==> src/rtl/pc_ctrl.sv <==
// Fetch PC controller: issues instruction-memory requests, holds the fetched word for the
// decoder and handles redirect/halt. Define PC_CTRL_MISALIGN_TRAP_EN to trap misaligned redirects.
module pc_ctrl #(
   parameter logic [31:0] RESET_VEC = 32'h0000_0000,
   parameter logic [31:0] TRAP_VEC  = 32'h0000_0100
) (
   input  logic        clk,
   input  logic        rst,
   output logic [31:0] pc_o,
   output logic        imem_req_o,
   output logic [31:0] imem_addr_o,
   input  logic        imem_gnt_i,
   input  logic        imem_rvalid_i,
   input  logic [31:0] imem_rdata_i,
   output logic        instr_valid_o,
   output logic [31:0] instr_o,
   output logic [31:0] instr_pc_o,
   input  logic        stall_i,
   input  logic        redirect_i,
   input  logic [31:0] redirect_pc_i,
   input  logic        halt_i,
   output logic        misalign_o
);

`ifdef PC_CTRL_MISALIGN_TRAP_EN
   localparam bit TrapEn = 1'b1;
`else
   localparam bit TrapEn = 1'b0;
`endif

   typedef enum logic [2:0] {
      StIdle,
      StReq,
      StWait,
      StHold,
      StHalt
   } state_e;

   state_e      state_q, state_d;
   logic [31:0] pc_q, pc_d;
   logic [31:0] instr_q, instr_d;
   logic [31:0] instr_pc_q, instr_pc_d;
   logic        valid_q, valid_d;
   logic        kill_q, kill_d;
   logic        misalign_q, misalign_d;

   logic        tgt_misaligned;
   logic [31:0] tgt_pc;

   // Misaligned targets trap only when the feature is built in; otherwise low bits are dropped.
   always_comb begin
      tgt_misaligned = |redirect_pc_i[1:0];
      if (TrapEn && tgt_misaligned) begin
         tgt_pc = TRAP_VEC;
      end else begin
         tgt_pc = {redirect_pc_i[31:2], 2'b00};
      end
   end

   always_comb begin
      state_d    = state_q;
      pc_d       = pc_q;
      instr_d    = instr_q;
      instr_pc_d = instr_pc_q;
      valid_d    = valid_q;
      kill_d     = kill_q;
      misalign_d = 1'b0;

      if (redirect_i) begin
         misalign_d = TrapEn && tgt_misaligned;
      end

      unique case (state_q)
         StIdle: begin
            if (redirect_i) begin
               pc_d    = tgt_pc;
               state_d = StReq;
            end else if (halt_i) begin
               state_d = StHalt;
            end else begin
               state_d = StReq;
            end
         end

         StReq: begin
            if (redirect_i) begin
               pc_d = tgt_pc;
               // A grant taken alongside a redirect is still outstanding: drain it, then refetch.
               if (imem_gnt_i) begin
                  kill_d  = 1'b1;
                  state_d = StWait;
               end else begin
                  state_d = StReq;
               end
            end else if (imem_gnt_i) begin
               state_d = StWait;
            end
         end

         StWait: begin
            if (redirect_i) begin
               pc_d = tgt_pc;
               if (imem_rvalid_i) begin
                  kill_d  = 1'b0;
                  state_d = StReq;
               end else begin
                  kill_d = 1'b1;
               end
            end else if (imem_rvalid_i) begin
               if (kill_q) begin
                  kill_d  = 1'b0;
                  state_d = StReq;
               end else begin
                  instr_d    = imem_rdata_i;
                  instr_pc_d = pc_q;
                  valid_d    = 1'b1;
                  state_d    = StHold;
               end
            end
         end

         StHold: begin
            if (redirect_i) begin
               valid_d = 1'b0;
               pc_d    = tgt_pc;
               state_d = StReq;
            end else if (!stall_i) begin
               valid_d = 1'b0;
               pc_d    = pc_q + 32'd4;
               state_d = halt_i ? StHalt : StReq;
            end
         end

         StHalt: begin
            if (redirect_i) begin
               pc_d    = tgt_pc;
               state_d = StReq;
            end
         end

         default: state_d = StIdle;
      endcase
   end

   always_ff @(posedge clk) begin
      if (rst) begin
         state_q    <= StIdle;
         pc_q       <= RESET_VEC;
         instr_q    <= 32'h0;
         instr_pc_q <= 32'h0;
         valid_q    <= 1'b0;
         kill_q     <= 1'b0;
         misalign_q <= 1'b0;
      end else begin
         state_q    <= state_d;
         pc_q       <= pc_d;
         instr_q    <= instr_d;
         instr_pc_q <= instr_pc_d;
         valid_q    <= valid_d;
         kill_q     <= kill_d;
         misalign_q <= misalign_d;
      end
   end

   assign pc_o          = pc_q;
   assign imem_req_o    = (state_q == StReq);
   assign imem_addr_o   = pc_q;
   assign instr_valid_o = valid_q;
   assign instr_o       = instr_q;
   assign instr_pc_o    = instr_pc_q;
   assign misalign_o    = misalign_q;

endmodule
==> config.mk <==
export PLATFORM = asap7
export DESIGN_NAME = pc_ctrl
export DESIGN_NICKNAME = d
export VERILOG_FILES = /design/src/rtl/pc_ctrl.sv
export SDC_FILE = /design/constraint.sdc
export NUM_CORES = 1
export LEC_CHECK = 0
export BUFFER_PORTS_ARGS = -buffer_cell BUFx2_ASAP7_75t_R
export CAP_MARGIN = 20
export CORE_MARGIN = 1
export CORE_UTILIZATION = 30
export CORNER = BC
export CTS_BUF_LIST = BUFx8_ASAP7_75t_R
export CTS_CLUSTER_DIAMETER = 50
export DETAILED_ROUTE_END_ITERATION = 8
export PLACE_DENSITY = 0.53
export SYNTH_ARGS = -nofsm -noshare
export SYNTH_HDL_FRONTEND = slang
export SYNTH_SLANG_ARGS = --single-unit
==> constraint.sdc <==
# times in ps, capacitances in fF
create_clock -name clk -period 210 [get_ports clk]
set_input_delay 31.5 -clock clk [delete_from_list [all_inputs] [get_ports clk]]
set_output_delay 31.5 -clock clk [all_outputs]
set_load 3 [all_outputs]
==> flow_summary_export.csv, run 1 <==
group,metric,value,unit
outcome,status,"complete, no violations",
pwr,power_per_cell_area,21800,mW/mm^2
global_routing,grt_max_degree,33,
die,die_w,17.95,um
die,rows,58,
timing,post-route-min-period,202.9,ps
timing,final-hold-violation-count,0,
critical_path,crit_buf_inv,0,
pwr,vdd_drop_max,4.720,mV
route,vias_per_cell,6.803,
timing,worstMarginPinSlew,82.89,ps
global_routing,grt_pass1_vias,6074,
timing,fin_hold_ws,5.486,ps
timing,setup_viol_count_final,0,
timing,rsz0062_at_grt,"false",
clock_tree,clock-sinks,97,
die,core_area,248.6,sq um
yosys,synth_top_cell_area_share,37.04,%
placed_design,gp_congestion,0.5515,
clock_tree,clk_path_buf_depth,2,
timing,tns,0,ps
clock_tree,cts_inserted_buffers,9,
critical_path,crit_cells,5,
critical_path,end_kind,"register",
yosys,async_flop_share,0,%
final_layout,drive_above_1_share,46.22,%
placed_design,pre_cts_slack,4.158,ps
critical_path,path_cells,"OR5x1 -> OR4x1 -> OR3x1 -> OA211x2 -> AOI211x1",
route,drtIter0Drc,126,
timing,fin_crit_sh,96.61,%
timing,slew-limit-headroom,74.10,%
yosys,synth.most_common_cell,"INVx1",
final_layout,antenna_cells,0,
route,routed_wl,2.084,mm
global_routing,grt_usage,7.571,%
critical_path,slowest_delay,45,ps
pwr,power.total,2098,uW
yosys,synth_commonest_cells,"INVx1 (105), AO21x1 (102), DFFHQNx1 (97)",
placed_design,port_buffers,192,
clock_tree,htreeDepth,3,
route,drt_first_pass_iters,3,
route,detail_route.wl_per_cell,2.196,um
yosys,ys_seq_elements,97,
route,drc_errors,0,
critical_path,crit_arrival,235,ps
final_layout,nets,899,
die,dieArea,322.3,sq um
timing,max_freq,4.929,GHz
worst_hold_path,hp-class,"in2reg",
yosys,ys.warnings.count,1,
timing,slew_violations,0,
placed_design,dp_hpwl,1.570,mm
final_layout,syn2layout_area_growth,26.07,%
timing,finClkSkew,3.048,ps
yosys,synth_top_area_cell,"DFFHQNx1",
critical_path,required,242,ps
critical_path,r2r.worst_path.cells,5,
die,start_util,30.71,%
yosys,avgSynthCellArea,0.1177,sq um
critical_path,crit_family,"simple AND/OR/NAND/NOR gates",
clock_tree,cts_root_buf,"BUFx8",
clock_tree,clk-insertion-delay-late,43,ps
die,die_h,17.95,um
die,io_pins,202,
clock_tree,cts_tree,"done",
pwr,p_leak,0.06424,uW
yosys,synth_cells,649,
timing,worst_slack,7.126,ps
yosys,ys_seq_area_share,37.04,%
worst_hold_path,hold_path_depth,2,
yosys,ys_top_cells_by_area,"DFFHQNx1 (37%), AO21x1 (12%), OA211x2 (11%), BUFx2 (8.4%), INVx1 (6.0%)",
global_routing,grt_overflow,0,
critical_path,critical_path.max_fanout,7,
yosys,ys_types,32,
global_routing,grt_pass1_wl,3.141,mm
critical_path,critPathLaunchType,"register",
route,vias,6456,
route,antenna_left,0,
placed_design,placed_area,93.47,sq um
yosys,synthFlopType,"DFFHQNx1",
run,drv_cap,0,
yosys,synth_area,76.36,sq um
final_layout,final_cell_area,96.26,sq um
clock_tree,ctsHoldBuffers,0,
critical_path,cpMaxStageDelayCell,"OR4x1",
critical_path,criticalPathCategory,"reg2reg",
clock_tree,clkTransAtPathRegs,18,ps
==> placed cells by master, fill, tap and decap left out, drive strengths merged, types with 2 or more instances in the layout <==
cell type	count
AO21	102
OR5	5
NAND2	24
AND4	3
INV	109
AOI221	3
AOI21	15
OR3	25
AO221	2
OR4	24
AO32	9
OR2	12
AOI211	3
BUF	260
NOR2	5
DFFHQN	97
AND2	6
NOR3	4
AND3	12
OA21	15
OA211	73
OA31	3
CKINVDC	2
TIELO	7
OAI21	7
==> timing repair <==
item,4_1_cts,5_1_grt
gates resized for setup,0,2
endpoints found under the setup margin,0,2
setup buffers,0,0
==> worst reg2reg max path: stages (launching register included) <==
cell and delay [ps]:
DFFHQNx1 45, OR5x1 39, OR4x1 45, OR3x1 29
OA211x2 24, AOI211x1 11
==> metrics by stage <==
step	util (%)	std cells
finish	38.72	949
detailed placement	37.60	933
global route	38.72	949
CTS	38.71	949
floorplan	-	655
global placement	37.60	933
==> final cells by class <==
cell class | count | area [sq um]
clock inverters | 6 | 1.006
repair buffers | 250 | 19.83
well taps | 116 | 3.383
clock buffers | 10 | 1.750
multi-input cells | 358 | 37.09
inverters | 105 | 4.593
tie cells | 7 | 0.3062
flip-flops and latches | 97 | 28.30
fillers | 1290 | 152.4
==> flip-flops by register name, summed over array words and instances, names as in the netlist <==
signal,cells
instr_o,32
kill_q,1
imem_addr_o,30
instr_pc_o,30
state_q,3
instr_valid_o,1
==> per-layer routing <==
layer | vias to the layer above | GRT usage [%] | wire (um)
M1 | 2566 | - | -
M2 | 3428 | 18.12 | 894
M3 | 342 | 13.61 | 895
M4 | 120 | 2.935 | 190
M5 | 0 | 2.658 | 103
M6 | 0 | 0 | 0
M7 | - | 0 | 0
==> path summary, 6_finish.rpt <==
| check | from | slack [ps] | endpoint |
|---|---|---|---|
| setup / recovery | imem_addr_o[12] | 7 | imem_addr_o[20] |
| hold / removal | imem_rdata_i[25] | 5 | instr_o[25] |
| setup reg to reg | imem_addr_o[12] | 7 | imem_addr_o[20] |
| hold reg to reg | instr_valid_o | 47 | instr_valid_o |
==> cell families (layout without fill, tap and decap cells) <==
group,count (synthesis),count (layout),share of synthesized area (%)
buffers and inverters,193,371,14.42
AOI/OAI and AO/OA,237,237,33.36
and+or+nand+nor,120,120,14.91
other,1,7,0.05728
DFF,97,97,37.04
xor gates and xnor gates,1,1,0.2100
==> report_power, final <==
group	switching [uW]	total, uW	internal [uW]
Clock	287	525	238
Combinational	395	735	340
Sequential	39.6	839	799
(Power assumes the default switching activity.)
==> run 2: changes to the inputs <==
--- a/config.mk
+++ b/config.mk
@@ -13,7 +13,7 @@
 export CTS_BUF_LIST = BUFx8_ASAP7_75t_R
 export CTS_CLUSTER_DIAMETER = 50
 export DETAILED_ROUTE_END_ITERATION = 8
-export PLACE_DENSITY = 0.53
+export PLACE_DENSITY = 0.51
 export SYNTH_ARGS = -nofsm -noshare
 export SYNTH_HDL_FRONTEND = slang
 export SYNTH_SLANG_ARGS = --single-unit
==> constraint.sdc (replaced) <==
# times in ps, capacitances in fF
create_clock -name clk -period 260 [get_ports clk]
set_input_delay 39 -clock clk [delete_from_list [all_inputs] [get_ports clk]]
set_output_delay 39 -clock clk [all_outputs]
set_load 3 [all_outputs]
==> flow_summary_export.csv, run 2 (synthesis gave the netlist of run 1 again) <==
group,metric,value,unit
timing,fin_hold_ws,13.91,ps
final_layout,antenna_cells,0,
final_layout,multiInputGateArea,37.08,sq um
critical_path,critPathLaunchType,"register",
critical_path,required,291,ps
timing,worstMarginPinSlew,131.2,ps
timing,finClkSkew,3.041,ps
timing,tns,0,ps
timing,rsz0062_at_grt,"false",
route,drtIter0Drc,154,
global_routing,grt_overflow,0,
timing,post-route-min-period,258.5,ps
timing,worst_slack,1.503,ps
final_layout,syn2layout_area_growth,20.85,%
clock_tree,cts_root_buf,"BUFx8",
critical_path,critical_path.max_fanout,48,
timing,final-hold-violation-count,0,
die,rows,58,
placed_design,place_inst,896,
die,core_area,248.6,sq um
worst_hold_path,hp-class,"in2reg",
route,detail_route.wl_per_cell,2.316,um
timing,fin_crit_sh,99.42,%
route,antenna_left,0,
final_layout,drive_above_1_share,43.47,%
outcome,status,"complete, no violations",
critical_path,criticalPathCategory,"reg2reg",
clock_tree,cts_tree,"done",
clock_tree,cts_inserted_buffers,9,
die,start_util,30.71,%
clock_tree,ctsResizeCount,0,
final_layout,final_common_cell,"BUFx2",
placed_design,dp_hpwl,1.546,mm
clock_tree,clock-sinks,97,
timing,slew_violations,0,
critical_path,slowest_delay,63,ps
die,dieArea,322.3,sq um
clock_tree,clkTransAtPathRegs,17,ps
die,die_w,17.95,um
final_layout,register_area,28.29,sq um
timing,slew-limit-headroom,58.99,%
clock_tree,clk-insertion-delay-late,43,ps
route,drc_errors,0,
pwr,power_per_cell_area,17780,mW/mm^2
critical_path,crit_family,"simple AND/OR/NAND/NOR gates",
global_routing,grt_pass1_wl,3.201,mm
critical_path,path_common_cell,"OR4x1",
final_layout,nets,862,
timing,max_freq,3.869,GHz
route,drt_first_pass_iters,3,
die,io_pins,202,
critical_path,end_kind,"register",
placed_design,port_buffers,192,
critical_path,path_cells,"INVx1 -> OR4x1 -> BUFx6f -> OR4x1 -> AO21x1 -> AOI21x1",
final_layout,largest_register_ffs,32,
route,routed_wl,2.112,mm
critical_path,cpMaxStageDelayCell,"DFFHQNx1",
timing,setup_viol_count_final,0,
final_layout,most-common-layout-cells,"BUFx2 (192), INVx1 (105), AO21x1 (102)",
final_layout,fin_cells,912,
placed_design,gp_congestion,0.5592,
die,die_h,17.95,um
critical_path,crit_arrival,289,ps
placed_design,pre_cts_slack,26.47,ps
global_routing,grt_max_degree,49,
critical_path,crit_buf_inv,2,
global_routing,grt_usage,7.708,%
final_layout,n_fill_cell,1266,
pwr,p_leak,0.05949,uW
clock_tree,postCtsSetupBuffers,0,
clock_tree,htreeDepth,3,
clock_tree,ctsHoldBuffers,0,
clock_tree,clk_path_buf_depth,2,
global_routing,grt_pass1_vias,6136,
route,vias,6518,
route,vias_per_cell,7.147,
pwr,vdd_drop_max,3.637,mV
run,drv_cap,0,
run 2: changes by cell type in the layout (fill, tap and decap cells not counted), sizes merged:
| cell | before | now |
|---|---|---|
| CKINVDC | 2 | 1 |
| INV | 109 | 111 |
| BUF | 260 | 222 |
run 2: stage by stage:
stage | power (uW) | area [sq um] | utilization [%]
6_report | 1641 | 92.28 | 37.12
3_3_place_gp | 1251 | 89.83 | 36.13
3_5_place_dp | 1255 | 89.83 | 36.13
2_1_floorplan | 1134 | 76.62 | -
5_1_grt | 1691 | 92.28 | 37.12
4_1_cts | 1650 | 92.28 | 37.12
run 2: final timing paths:
path	depth (start not counted)	to	slack (ps)	from
worst max-delay path	6	imem_addr_o[4]	2	state_q[2]
worst min-delay path	2	instr_o[0]	14	imem_rdata_i[0]
worst max register to register	6	imem_addr_o[4]	2	state_q[2]
worst min register to register	2	instr_valid_o	47	instr_valid_o
run 2: final cells by class:
cell class | count | area share [%]
timing repair buffer | 213 | 17.54
clock buffer | 9 | 1.706
clock inverter | 7 | 0.9480
tie | 7 | 0.3318
sequential | 97 | 30.65
multi-input combinational | 358 | 40.18
inverter | 105 | 4.977
tap | 116 | 3.666
run 2: where the power goes:
| part | internal, uW | total, uW | switching (uW) |
|---|---|---|---|
| Sequential | 645 | 689 | 44.1 |
| Clock | 177 | 407 | 231 |
| Combinational | 240 | 544 | 303 |
| Total | 1060 | 1640 | 578 |
run 2: per-layer routing:
layer / GRT usage [%] / routed length (um)
M2: 18.51 / 888
M3: 14.17 / 931
M4: 2.523 / 198
M7: 0 / 0
M6: 0 / 0
M5: 2.671 / 94
